==> config.mk <==
export PLATFORM = ihp-sg13g2
export DESIGN_NAME = mmio_uart_hub
export DESIGN_NICKNAME = d
export VERILOG_FILES = /design/src/rtl/mmio_uart_hub.sv
export SDC_FILE = /design/constraint.sdc
export NUM_CORES = 1
export LEC_CHECK = 0
export BUFFER_PORTS_ARGS = -buffer_cell sg13g2_buf_2
export CAP_MARGIN = 20
export CORE_ASPECT_RATIO = 1.2
export CORE_MARGIN = 20
export CORE_UTILIZATION = 62
export CTS_CLUSTER_SIZE = 4
export DETAILED_ROUTE_END_ITERATION = 6
export PLACE_DENSITY = 0.95
export SYNTH_ARGS = -nofsm -noshare
export SYNTH_HDL_FRONTEND = slang
export SYNTH_SLANG_ARGS = --single-unit
export TNS_END_PERCENT = 20
==> constraint.sdc <==
create_clock -name clk -period 3.4 [get_ports clk]
set_clock_uncertainty 0.1 [all_clocks]
set_input_delay 0.17 -clock clk [delete_from_list [all_inputs] [get_ports clk]]
set_output_delay 0.17 -clock clk [all_outputs]
set_load 0.01 [all_outputs]
==> src/rtl/mmio_uart_hub.sv <==
// mmio_uart_hub: decodes NCHAN serial channels at BASE_ADDR (DATA at even,
// STATUS at odd offsets) and passes every other access through to RAM.
// Each channel owns an RX FIFO, a TX holding register and sticky error flags.

// One serial channel: RX FIFO, TX holding register, overrun/drop flags.
module mmio_uart_chan #(
    parameter int DEPTH = 8
) (
    input  logic        clk,
    input  logic        rst,
    input  logic        rd_data,
    input  logic        rd_stat,
    input  logic        wr_data,
    input  logic [7:0]  wdata,
    input  logic [7:0]  rx_byte,
    input  logic        rx_vld,
    input  logic        tx_rdy,
    output logic [7:0]  tx_byte,
    output logic        tx_vld,
    output logic [15:0] data_val,
    output logic [15:0] stat_val
);
    localparam int PW = $clog2(DEPTH);

    logic [DEPTH-1:0][7:0] mem;
    logic [PW-1:0]         wr_ptr, rd_ptr;
    logic [PW:0]           count;
    logic                  ovr, drop;
    logic                  empty, full, pop, push, wr_ok;

    assign empty = (count == '0);
    assign full  = (count == (PW+1)'(DEPTH));
    assign pop   = rd_data & ~empty;
    // A full FIFO still takes a byte when the same edge frees a slot.
    assign push  = rx_vld & (~full | pop);
    // The holding register is free if empty or being drained this edge.
    assign wr_ok = wr_data & (~tx_vld | tx_rdy);

    // FIFO pointers and occupancy.
    always_ff @(posedge clk or negedge rst) begin
        if (!rst) begin
            wr_ptr <= '0;
            rd_ptr <= '0;
            count  <= '0;
        end else begin
            if (push) wr_ptr <= wr_ptr + 1'b1;
            if (pop)  rd_ptr <= rd_ptr + 1'b1;
            case ({push, pop})
                2'b10:   count <= count + 1'b1;
                2'b01:   count <= count - 1'b1;
                default: count <= count;
            endcase
        end
    end

    // FIFO storage; contents are don't-care while count is zero.
    always_ff @(posedge clk) begin
        if (push) mem[wr_ptr] <= rx_byte;
    end

    // Sticky flags; a new event on the clearing edge wins so it is not lost.
    always_ff @(posedge clk or negedge rst) begin
        if (!rst) begin
            ovr  <= 1'b0;
            drop <= 1'b0;
        end else begin
            if (rx_vld & full & ~pop)  ovr <= 1'b1;
            else if (rd_stat)          ovr <= 1'b0;
            if (wr_data & ~wr_ok)      drop <= 1'b1;
            else if (rd_stat)          drop <= 1'b0;
        end
    end

    // TX holding register with valid/ready handshake.
    always_ff @(posedge clk or negedge rst) begin
        if (!rst) begin
            tx_byte <= '0;
            tx_vld  <= 1'b0;
        end else if (wr_ok) begin
            tx_byte <= wdata;
            tx_vld  <= 1'b1;
        end else if (tx_rdy) begin
            tx_vld  <= 1'b0;
        end
    end

    // CPU-visible DATA and STATUS words.
    always_comb begin
        data_val = empty ? 16'h0000 : {8'h00, mem[rd_ptr]};
        stat_val = {8'(count), 4'b0000, drop, ovr, ~empty, ~tx_vld};
    end
endmodule

// Address decode, RAM pass-through and channel array.
module mmio_uart_hub #(
    parameter int          NCHAN      = 2,
    parameter int          FIFO_DEPTH = 8,
    parameter logic [15:0] BASE_ADDR  = 16'hBF00
) (
    input  logic                 clk,
    input  logic                 rst,
    input  logic [1:0]           mem_rw,
    input  logic [15:0]          cpu_addr,
    input  logic [15:0]          cpu_wdata,
    output logic [15:0]          cpu_rdata,
    output logic [15:0]          ram_addr,
    input  logic [15:0]          ram_rdata,
    output logic                 ram_we,
    input  logic [NCHAN*8-1:0]   rx_data,
    input  logic [NCHAN-1:0]     rx_valid,
    output logic [NCHAN*8-1:0]   tx_data,
    output logic [NCHAN-1:0]     tx_valid,
    input  logic [NCHAN-1:0]     tx_ready
);
    localparam logic [15:0] SPAN = 16'(2 * NCHAN);

    logic [15:0]                 off;
    logic                        hit, is_rd, is_wr;
    logic [NCHAN-1:0]            sel;
    logic [NCHAN-1:0][15:0]      data_v, stat_v;
    logic                        unused_hi;

    // Offsets below BASE_ADDR wrap to large values and fall outside SPAN.
    assign off       = cpu_addr - BASE_ADDR;
    assign hit       = (off < SPAN);
    assign is_rd     = (mem_rw == 2'b01);
    assign is_wr     = (mem_rw == 2'b10);
    assign ram_addr  = cpu_addr;
    assign ram_we    = is_wr & ~hit;
    assign unused_hi = ^cpu_wdata[15:8];

    for (genvar k = 0; k < NCHAN; k++) begin : g_chan
        assign sel[k] = hit && (off[15:1] == 15'(k));

        mmio_uart_chan #(.DEPTH(FIFO_DEPTH)) u_chan (
            .clk      (clk),
            .rst      (rst),
            .rd_data  (sel[k] & is_rd & ~off[0]),
            .rd_stat  (sel[k] & is_rd &  off[0]),
            .wr_data  (sel[k] & is_wr & ~off[0]),
            .wdata    (cpu_wdata[7:0]),
            .rx_byte  (rx_data[8*k +: 8]),
            .rx_vld   (rx_valid[k]),
            .tx_rdy   (tx_ready[k]),
            .tx_byte  (tx_data[8*k +: 8]),
            .tx_vld   (tx_valid[k]),
            .data_val (data_v[k]),
            .stat_val (stat_v[k])
        );
    end

    // Read mux: RAM unless a channel slot is addressed.
    always_comb begin
        cpu_rdata = ram_rdata;
        for (int k = 0; k < NCHAN; k++) begin
            if (sel[k]) cpu_rdata = off[0] ? stat_v[k] : data_v[k];
        end
    end
endmodule

==> out/results.tsv <==
metric	value	unit
Placer Congestion	0.527	
Rel. slew slack	64.1	%
Fill cells	756	
global route overflow	0	
CP arrival	2.43	ns
most frequent cells in the layout	dfrbpq_1 (170), mux2_1 (169), tiehi (128), buf_2 (114), buf_1 (34)	
clk slew on worst S/H paths	0.03	ns
Worst-Margin Slew	0.899	ns
dpl hpwl	20.6	mm
clock tree from TritonCTS	built	
Final ANT Viol Nets	0	
initial antenna violation count	0	
Worst setup SP type	flop	
Syn Area/Cell	22.6	um2
Worst Path Max Fanout	8	
CTS Buffer Depth	3	
crit path time final	2.28	ns
Die Footprint	39500	um2
Core Util, Final	77.2	%
RSZ-0062 raised after global routing	no	
Fmax	0.439	GHz
Yosys reg bits	170	
Final Cycle Share	67.0	%
WL final	35.0	mm
Routed wire per std cell	36.5	um
status	complete, but fails checks	
Compound-Gate Fraction of Synth Area	3.30	%
global-route wire length before repair	51.8	mm
Leakage	540	nW
violated checks	fanout limit	
antenna cells	0	
post-CTS setup buffer count	0	
critical path class	flop to flop	
distinct cell type count after synthesis	33	
Die Width	185	um
H-Tree Depth	5	
Fin. Hold Viols	0	
multiplexer share of the synthesized area	26.8	%
worst vdd ir	5.67	mV
synthesized instance count	688	
Worst Hold Class	primary input to flop	
Initial Util	63.4	%
share of layout cells above drive strength 1	17.9	%
Cell Area, Synth	15600	um2
gr usage total	11.9	%
max-fanout violation count	1	
Vias	6583	
XOR/XNOR Fraction of Synth Area	1.49	%
simple-gate area share of the yosys netlist	8.62	%
Worst EP required	3.55	ns
IO Pins	123	
Layout area overhead	21.8	%
DR iter-0 viols	480	
most used flip-flop cell after synthesis	dfrbpq_1	
Core ar.	24600	um2
Final nets	1024	
Final Max Tran Viols	0	
sequential area share after synthesis	53.5	%
YS warnings	1	
CTS Buf Count	49	
Worst-Skew Late Latency	0.37	ns
max_cap viols	0	
largest net degree at the start of global routing	17	
worst hold slack	0.0306	ns
# DRC	0	
Row Count	45	
die height	214	um
Tapcells	0	
CTS Root Cell	buf_8	
post-DR vias/cell	6.86	
Initial DRT Pass Iterations	4	
Power Dens Cells	402	nW/um2
Final setup viols	0	
Post-Route Setup TNS	0	ns
largest family of logic cells by synthesized area	multiplexers	
leading cell type in the layout, fill and taps excluded	dfrbpq_1	
Worst setup EP type	flop	
vias in the first global route	6589	
port bufs	114	
clock tree sinks	170	
-- routing by layer --
layer	vias up	GRT usage, %	routed length [um]	part of all wire (%)
Metal3	401	16.1	13900	40
Metal5	-	0	23	0.066
Metal1	3001	-	-	-
Metal4	8	1.57	3050	8.7
Metal2	3173	31.8	18000	52
-- report_power, final --
part	internal [W]	switching [W]
clock	0.00140	0.000699
sequential	0.00384	0.000399
combinational	0.000796	0.000494
total	0.00604	0.00159
-- area by class of cell --
type	count	area [um2]	share of cell area, %
inverter	16	87.1	0.459
multi-input combinational	406	6260	33.0
timing repair buffer	181	1820	9.59
clock inverter	10	54.4	0.287
sequential	170	8330	43.9
tie	128	929	4.89
clock buffer	49	1500	7.92
-- flip-flops by register name (all words and copies together), names as in the netlist --
name                   cells
g_chan.u_chan.count        8
g_chan.u_chan.tx_vld       2
g_chan.u_chan.ovr          2
g_chan.u_chan.rd_ptr       6
g_chan.u_chan.tx_byte     16
g_chan.u_chan.mem        128
g_chan.u_chan.wr_ptr       6
g_chan.u_chan.drop         2
-- cells by family (layout without fill, tap and decap cells) --
family	after synthesis	count (layout)
other	1	128
buffers and inverters	111	256
flip-flops	170	170
multiplexers	198	198
XOR/XNOR	16	16
AO/OA/AOI/OAI	52	52
AND/OR/NAND/NOR	140	140
-- worst paths after layout --
path | startpoint | end | slack [ns] | cells past startpoint
max | g_chan[0].u_chan.count[1] | g_chan[0].u_chan.mem[22] | 1.12 | 6
min | cpu_addr[15] | g_chan[0].u_chan.drop | 0.03 | 5
max reg2reg | g_chan[0].u_chan.count[1] | g_chan[0].u_chan.mem[22] | 1.12 | 6
min reg2reg | g_chan[0].u_chan.drop | g_chan[0].u_chan.drop | 0.20 | 2
max in group asynchronous | rst | g_chan[1].u_chan.count[0] | 2.24 | 5
min in group asynchronous | rst | g_chan[0].u_chan.tx_byte[4] | 0.29 | 2
-- Yosys cell counts (7+ instances only) --
master      n  area share [%]
mux4_1     29             7.1
buf_4      20             1.9
a22oi_1    12            0.84
nand2b_1   10            0.58
buf_1      57             2.7
inv_1      16            0.56
nor4_1     10            0.70
o21ai_1    29             1.7
a21oi_1     7            0.41
nand2_1    22             1.0
xnor2_1    13             1.2
nor2_1     20            0.93
nand3_1    22             1.3
mux2_1    169              20
buf_2      16            0.93
nor3_1     14            0.82
and2_1     11            0.64
dfrbpq_1  170              53
-- worst max-delay path: stages (launching register included) --
cell,delay [ns]
dfrbpq_1,0.26
nor4_2,0.29
or3_1,0.19
nor3_2,0.11
buf_1,0.17
o21ai_1,0.72
mux2_1,0.31
-- per-stage QoR --
| stage | cell area, um2 | setup slack (ns) | std cells | total power, W |
|---|---|---|---|---|
| after floorplan | 16500 | 1.97 | 815 | 0.00509 |
| after global placement | 16900 | 1.20 | 868 | 0.00530 |
| after detailed placement | 16900 | 1.14 | 868 | 0.00538 |
| after CTS | 19000 | 1.18 | 960 | 0.00756 |
| after global routing | 19000 | 1.02 | 960 | 0.00786 |
| final | 19000 | 1.12 | 960 | 0.00764 |
-- repair_timing --
item                                   CTS  global route
endpoints found under the hold margin  158             0
hold buffers                            33             0
gates resized for setup                  0             0
Note: power is estimated with default switching activity, not from simulation.
